==> src/rtl/fetch_unit.sv <==
// fetch_unit: instruction fetch over a request/response imem, with a credit-limited prefetch FIFO
// and redirect handling that flushes buffered words and drops stale in-flight responses.
module fetch_unit #(
    parameter logic [31:0] RESET_ADDR = 32'h00000000,
    parameter int          FIFO_DEPTH = 4
) (
    input  logic        i_clk,
    input  logic        i_rst,
    output logic        o_imem_req_valid,
    input  logic        i_imem_req_ready,
    output logic [31:0] o_imem_req_addr,
    input  logic        i_imem_rsp_valid,
    input  logic [31:0] i_imem_rsp_data,
    input  logic        i_redirect_valid,
    input  logic [31:0] i_redirect_pc,
    output logic        o_inst_valid,
    input  logic        i_inst_ready,
    output logic [31:0] o_inst,
    output logic [31:0] o_inst_pc
);
    localparam int AW = $clog2(FIFO_DEPTH);
    localparam int CW = AW + 1;
    localparam logic [CW:0] DEPTH = (CW+1)'(FIFO_DEPTH);

    logic [31:0]   fetch_pc;
    logic [CW-1:0] inflight, drop, count;
    logic [AW-1:0] wr, rd, tw, tr;
    logic [31:0]   inst_mem [FIFO_DEPTH];
    logic [31:0]   pc_mem   [FIFO_DEPTH];
    logic [31:0]   tag_mem  [FIFO_DEPTH];
    logic          req_fire, keep, pop;

    always_comb begin
        o_imem_req_valid = !i_rst && !i_redirect_valid && ({1'b0, inflight} + {1'b0, count} < DEPTH);
        o_imem_req_addr  = {fetch_pc[31:2], 2'b00};
        req_fire         = o_imem_req_valid && i_imem_req_ready;
        keep             = !i_rst && !i_redirect_valid && i_imem_rsp_valid && drop == '0;
        o_inst_valid     = count != '0;
        pop              = o_inst_valid && i_inst_ready && !i_redirect_valid;
        o_inst           = o_inst_valid ? inst_mem[rd] : 32'h0;
        o_inst_pc        = o_inst_valid ? pc_mem[rd] : 32'h0;
    end

    // Tag queue holds only live requests; dropped responses never touch it.
    always_ff @(posedge i_clk) begin
        if (req_fire) tag_mem[tw] <= fetch_pc;
        if (keep) begin
            inst_mem[wr] <= i_imem_rsp_data;
            pc_mem[wr]   <= tag_mem[tr];
        end
    end

    always_ff @(posedge i_clk) begin
        if (i_rst) begin
            fetch_pc <= RESET_ADDR & ~32'h3;
            inflight <= '0;
            drop     <= '0;
            count    <= '0;
            wr       <= '0;
            rd       <= '0;
            tw       <= '0;
            tr       <= '0;
        end else if (i_redirect_valid) begin
            fetch_pc <= i_redirect_pc & ~32'h3;
            inflight <= inflight - CW'(i_imem_rsp_valid);
            drop     <= inflight - CW'(i_imem_rsp_valid);
            count    <= '0;
            wr       <= '0;
            rd       <= '0;
            tw       <= '0;
            tr       <= '0;
        end else begin
            if (req_fire) begin
                fetch_pc <= fetch_pc + 32'd4;
                tw       <= tw + AW'(1);
            end
            inflight <= inflight + CW'(req_fire) - CW'(i_imem_rsp_valid);
            if (i_imem_rsp_valid && drop != '0) drop <= drop - CW'(1);
            if (keep) begin
                wr <= wr + AW'(1);
                tr <= tr + AW'(1);
            end
            if (pop) rd <= rd + AW'(1);
            count <= count + CW'(keep) - CW'(pop);
        end
    end

    always_ff @(posedge i_clk) assert (i_rst || !i_imem_rsp_valid || inflight != '0);
endmodule

==> config.mk <==
export PLATFORM = asap7
export DESIGN_NAME = fetch_unit
export DESIGN_NICKNAME = d
export VERILOG_FILES = /design/src/rtl/fetch_unit.sv
export SDC_FILE = /design/constraint.sdc
export NUM_CORES = 1
export LEC_CHECK = 0
export BUFFER_PORTS_ARGS = -buffer_cell BUFx2_ASAP7_75t_R
export CAP_MARGIN = 20
export CORE_UTILIZATION = 37
export CORNER = BC
export DETAILED_ROUTE_END_ITERATION = 16
export PLACE_DENSITY = 0.68
export SYNTH_ARGS = -nofsm -noshare
export SYNTH_HDL_FRONTEND = slang
export SYNTH_SLANG_ARGS = --single-unit
==> constraint.sdc <==
# times in ps, capacitances in fF
create_clock -name i_clk -period 830 [get_ports i_clk]
set_clock_uncertainty 5 [all_clocks]
set_input_delay 124.5 -clock i_clk [delete_from_list [all_inputs] [get_ports i_clk]]
set_output_delay 124.5 -clock i_clk [all_outputs]
set_load 2 [all_outputs]
; ---- Word-level counts from Yosys, hierarchy flattened
; Memory sizes are Yosys's and may differ from the RTL's. A register that Yosys moved wholly into a read port is not among the register bits.
; Index checks and enable logic that the tools add are counted.
[totals]
ff_bits = 49
wordCells = 58
ramBits = 384
memories = 3
[memory_table]
columns = memory, depth, width, read_ports, rd_clocked_by_memory_dff, wr, line_no
row1 = inst_mem, 4, 32, 1, 1, 1, 28  ; logic [31:0] inst_mem [FIFO_DEPTH];
row2 = pc_mem, 4, 32, 1, 1, 1, 29  ; logic [31:0] pc_mem [FIFO_DEPTH];
row3 = tag_mem, 4, 32, 1, 1, 1, 30  ; logic [31:0] tag_mem [FIFO_DEPTH];
[op_classes]
addsub = 12
n_reduce_logical = 16
n_lt_le_gt_ge = 1
n_mux = 17
[op_table]
columns = operator, count
row1 = $mux 32, 4
row2 = $add 32x3->32 const B, 1
row3 = $mux 2, 6
row4 = $mux 3, 3
row5 = $sub 3x1->3, 3
row6 = $add 2x1->2 const B, 4
row7 = $logic_and 1x1->1, 8
row8 = $add 3x1->3, 2
row9 = $reduce_bool 3->1, 2
row10 = $add 3x3->4, 1
row11 = $lt 4x3->1 const B, 1
row12 = $mux 1, 4
row13 = $reduce_bool 2->1, 2
row14 = $logic_not 3->1, 1
row15 = $sub 3x1->3 const B, 1
row16 = $logic_not 1->1, 2
row17 = $reduce_or 2->1, 1

; ---- Longest topological paths before layout
[logic_depth]
ltp_word = 7
mapped_depth = 11
mapped_depth_nobuf = 8

; ---- Least setup slack after synthesis
; OpenSTA, ideal clock, no wires.
[synth_path]
kind = input to register
startpoint = input port i_redirect_valid
endpoint = register inflight[2]
path_stages = 11
setup_ps = 15.0
setup_slack_ps = 463.4
arrival_time_ps = 346.6
cell_sequence = BUFx3 > OR2x2 > OR5x1 > BUFx2 > BUFx2 > NAND2x1 > AOI21x1 > FAx1 > XNOR2x2 > XNOR2x2 > AND2x2
[synth_via]
elab_chain_cells = 7
[synth_lines]
columns = item, line_no
row1 = "start, declared", 14  ; input logic i_redirect_valid,
row2 = $logic_not 1->1, 34  ; o_imem_req_valid = !i_rst && !i_redirect_valid && ({1'b0, inflight} + {1'b0, count} < DEPTH);
row3 = $logic_and 1x1->1 (2 in series), 34
row4 = $logic_and 1x1->1, 36  ; req_fire = o_imem_req_valid && i_imem_req_ready;
row5 = $add 3x1->3, 77  ; inflight <= inflight + CW'(req_fire) - CW'(i_imem_rsp_valid);
row6 = $sub 3x1->3, 77
row7 = $mux 3 (*), 63  ; end else if (i_redirect_valid) begin
row8 = "end signal, assigned", 65  ; inflight <= inflight - CW'(i_imem_rsp_valid);
row9 = "end signal, assigned", 77
row10 = "end, declared", 26  ; logic [CW-1:0] inflight, drop, count;
; Every way passes the cells marked *; elsewhere a longest branch is shown, timed or not.
; A chain may end at the register's enable or synchronous reset.

==> impl_metrics.py <==
metrics = {
    "run_status": {
        "status": "completed",
    },
    "place": {
        "finalWeightedCongestion": 0.524,
        "port_buffers": 161,
        "hpwl_microns": 3880,
    },
    "synth": {
        "syn_avg_cell_area_sq_um": 0.125,
        "synth_ff_type": "DFFHQNx1",
        "synth_cell_types": 36,
        "syn_inst": 2304,
        "ys_ff_latch": 419,
        "synth_warnings": 1,
        "ys_seq_area_share_pct": 42.5,
        "synthArstFlopShare_pct": 0,
        "netlist_area_sq_um": 287,
    },
    "worst_setup_path": {
        "required_ps": 701,
        "cp_max_fo": 92,
        "cp_cell_sequence": "BUFx16f -> BUFx6f -> OA211x2 -> OA21x2 -> BUFx2",
        "cp-end-kind": "output pin",
        "cp_top_family": "buffers and inverters",
        "start_kind": "flop",
        "cp_num_buf_inv": 3,
        "worst-endpoint-arrival_ps": 402,
        "rr_startpoint": "count[1]$_SDFF_PP0_",
        "cpPeakStageDelay_ps": 77,
        "rrSetupSlack_ps": 434,
        "cp.depth": 5,
        "worst-setup-path-type": "flop to output pin",
        "rr_endpoint": "tag_mem[0][3]$_DFFE_PP_",
        "slowest_stage": "DFFHQNx3",
        "r2r_cells": 4,
    },
    "detailed_routing": {
        "num_vias": 19354,
        "drcViolationCount": 0,
        "first_iter_violations": 451,
        "avgViaCountPerCell": 7.51,
        "drtAntennaViolNets": 0,
        "wl_per_cell_microns": 2.38,
        "dr_wl_m4_microns": 572,
        "dr.pass1.iters": 4,
        "wl_m2_microns": 2510,
        "finalWirelength_microns": 6140,
        "wl_m3_microns": 2930,
    },
    "floorplanning": {
        "die_h_microns": 29.9,
        "core_area_sq_um": 766,
        "rows": 102,
        "start_util_pct": 37.5,
        "dieWidth_microns": 29.9,
        "dieArea_sq_um": 892,
        "ios": 168,
    },
    "clocking": {
        "numCtsBuffers": 23,
        "cts_tree": "built",
        "ctsResizeCount": 0,
        "postCtsSetupRepairBufs": 0,
        "holdBufCountCts": 0,
        "root_buffer": "BUFx8",
        "clock_sinks": 419,
        "clkTransAtPathRegs_ps": 14,
        "clk_path_buf_depth": 3,
        "cts_max_level": 1,
        "clk_latency_ps": 76,
    },
    "timing": {
        "setup_viol": 0,
        "max_freq_mhz": 1880,
        "slew_headroom_pct": 30.7,
        "setup_tns_ps": 0,
        "maxSlewViolCount": 0,
        "rsz0062_at_grt": "false",
        "timing_hold_violations_final": 0,
        "worst_pin_slew_ps": 222,
        "fin_crit_ps": 532,
        "period_share_pct": 64.1,
    },
    "global_route": {
        "grt_usage_pct": 8.00,
        "grt_pass1_vias": 17872,
        "grt_max_degree": 93,
        "grt_pass1_wl_microns": 9350,
        "gr-total-overflow": 0,
    },
    "hold_path": {
        "hold_path.startpoint": "tr[1]$_SDFFE_PP0P_",
        "min_path_type": "flop to flop",
        "holdPathStages": 1,
    },
    "finish": {
        "drive_above_1_share_pct": 38.5,
        "diodes": 0,
        "num-nets-final": 2378,
        "area_growth_pct": 5.35,
    },
    "pwr": {
        "p_total_uw": 2130,
        "p_leak_uw": 0.212,
        "p_per_area_nw_per_um2": 7040,
        "ir_worst_vdd_v": 0.00212,
    },
    "flow_run": {
        "cap_viol_max_count": 0,
    },
}
worst reg2reg max path, stage delays in order, from the launching register on:
cell and delay (ps):
DFFHQNx1 66, AO211x2 37, AND4x1 104, AND3x2 122
OA21x2 52
per-layer routing:
layer	share of wire [%]	global-route usage, %	vias to the layer above
M7	0	0	-
M6	0	0	0
M5	2.0	1.02	0
M4	9.3	1.95	122
M3	48	16.4	995
M2	41	19.4	10693
M1	-	-	7544
through the flow:
step / instance area (sq um) / worst slack, ps / hold slack, ps / cells / util, %
floorplan: 288 / 463 / 36.7 / 2307 / -
finish: 303 / 298 / 38.6 / 2578 / 39.5
global route: 303 / 314 / 39.7 / 2578 / 39.5
global placement: 293 / 301 / 38.0 / 2536 / 38.3
detailed placement: 293 / 297 / 38.6 / 2537 / 38.3
CTS: 303 / 354 / 38.2 / 2578 / 39.5
synthesized netlist by cell type, drive strengths merged (26+ instances only):
master / instances / share of area (%)
AND2: 76 / 2.3
AO21: 207 / 6.3
BUF: 200 / 5.3
DFFHQN: 419 / 42
INV: 235 / 3.6
NAND2: 354 / 11
NOR2: 115 / 3.5
OA21: 330 / 12
OA211: 163 / 6.6
OR2: 74 / 2.3
OR3: 26 / 0.83
power by group:
part / switching (uW) / internal, uW / leakage [uW]
combinational: 201 / 298 / 0.140
clock: 284 / 284 / 0.00886
sequential: 93.9 / 972 / 0.0631
total: 579 / 1550 / 0.212
cell families (layout without fill, tap and decap cells):
kind of cell,Yosys count,after routing,synth area share [%]
other,1,4,0.0152
AOI/OAI and AO/OA,738,738,26.3
adders and majority gates,2,2,0.142
xor gates and xnor gates,13,13,0.725
DFF,419,419,42.5
and+or+nand+nor,696,696,21.5
buffers and inverters,435,450,8.90
worst max-delay path by stage:
stage,startpoint,end,slack (ps)
after global placement,i_redirect_valid,tag_mem[0][21]$_DFFE_PP_,301
after global routing,flop,o_inst[6],314
after floorplan,i_redirect_valid,inflight[2]$_SDFF_PP0_,463
after CTS,flop,o_inst[6],354
after detailed placement,i_redirect_valid,tag_mem[3][22]$_DFFE_PP_,297
final,flop,o_inst[6],298
cell type report:
type | instances | area, sq um
flip-flops and latches | 419 | 122
repair buffers | 174 | 13.2
inverters | 235 | 10.3
fillers | 3660 | 463
clock buffers | 34 | 8.24
multi-input cells | 1449 | 140
tie cells | 4 | 0.175
well taps | 256 | 7.46
clock inverters | 7 | 1.31
flip-flops by register name, summed over array words and instances (netlist names), named ones only:
signal and flops:
rd 2, count 3, tw 2, drop 3, pc_mem 120, tag_mem 120
inflight 3, wr 2, tr 2, inst_mem 128, fetch_pc 30
cells in the final DEF (no fill, tap or decap), drive strengths merged, types with 21 or more instances in the layout:
cell	n
OR2	74
OA21	330
OR4	21
NOR2	115
OR3	26
INV	240
DFFHQN	419
AO21	207
BUF	208
AND2	76
OA211	163
NAND2	354
AND3	21
Power figures use the tool's default switching activity.
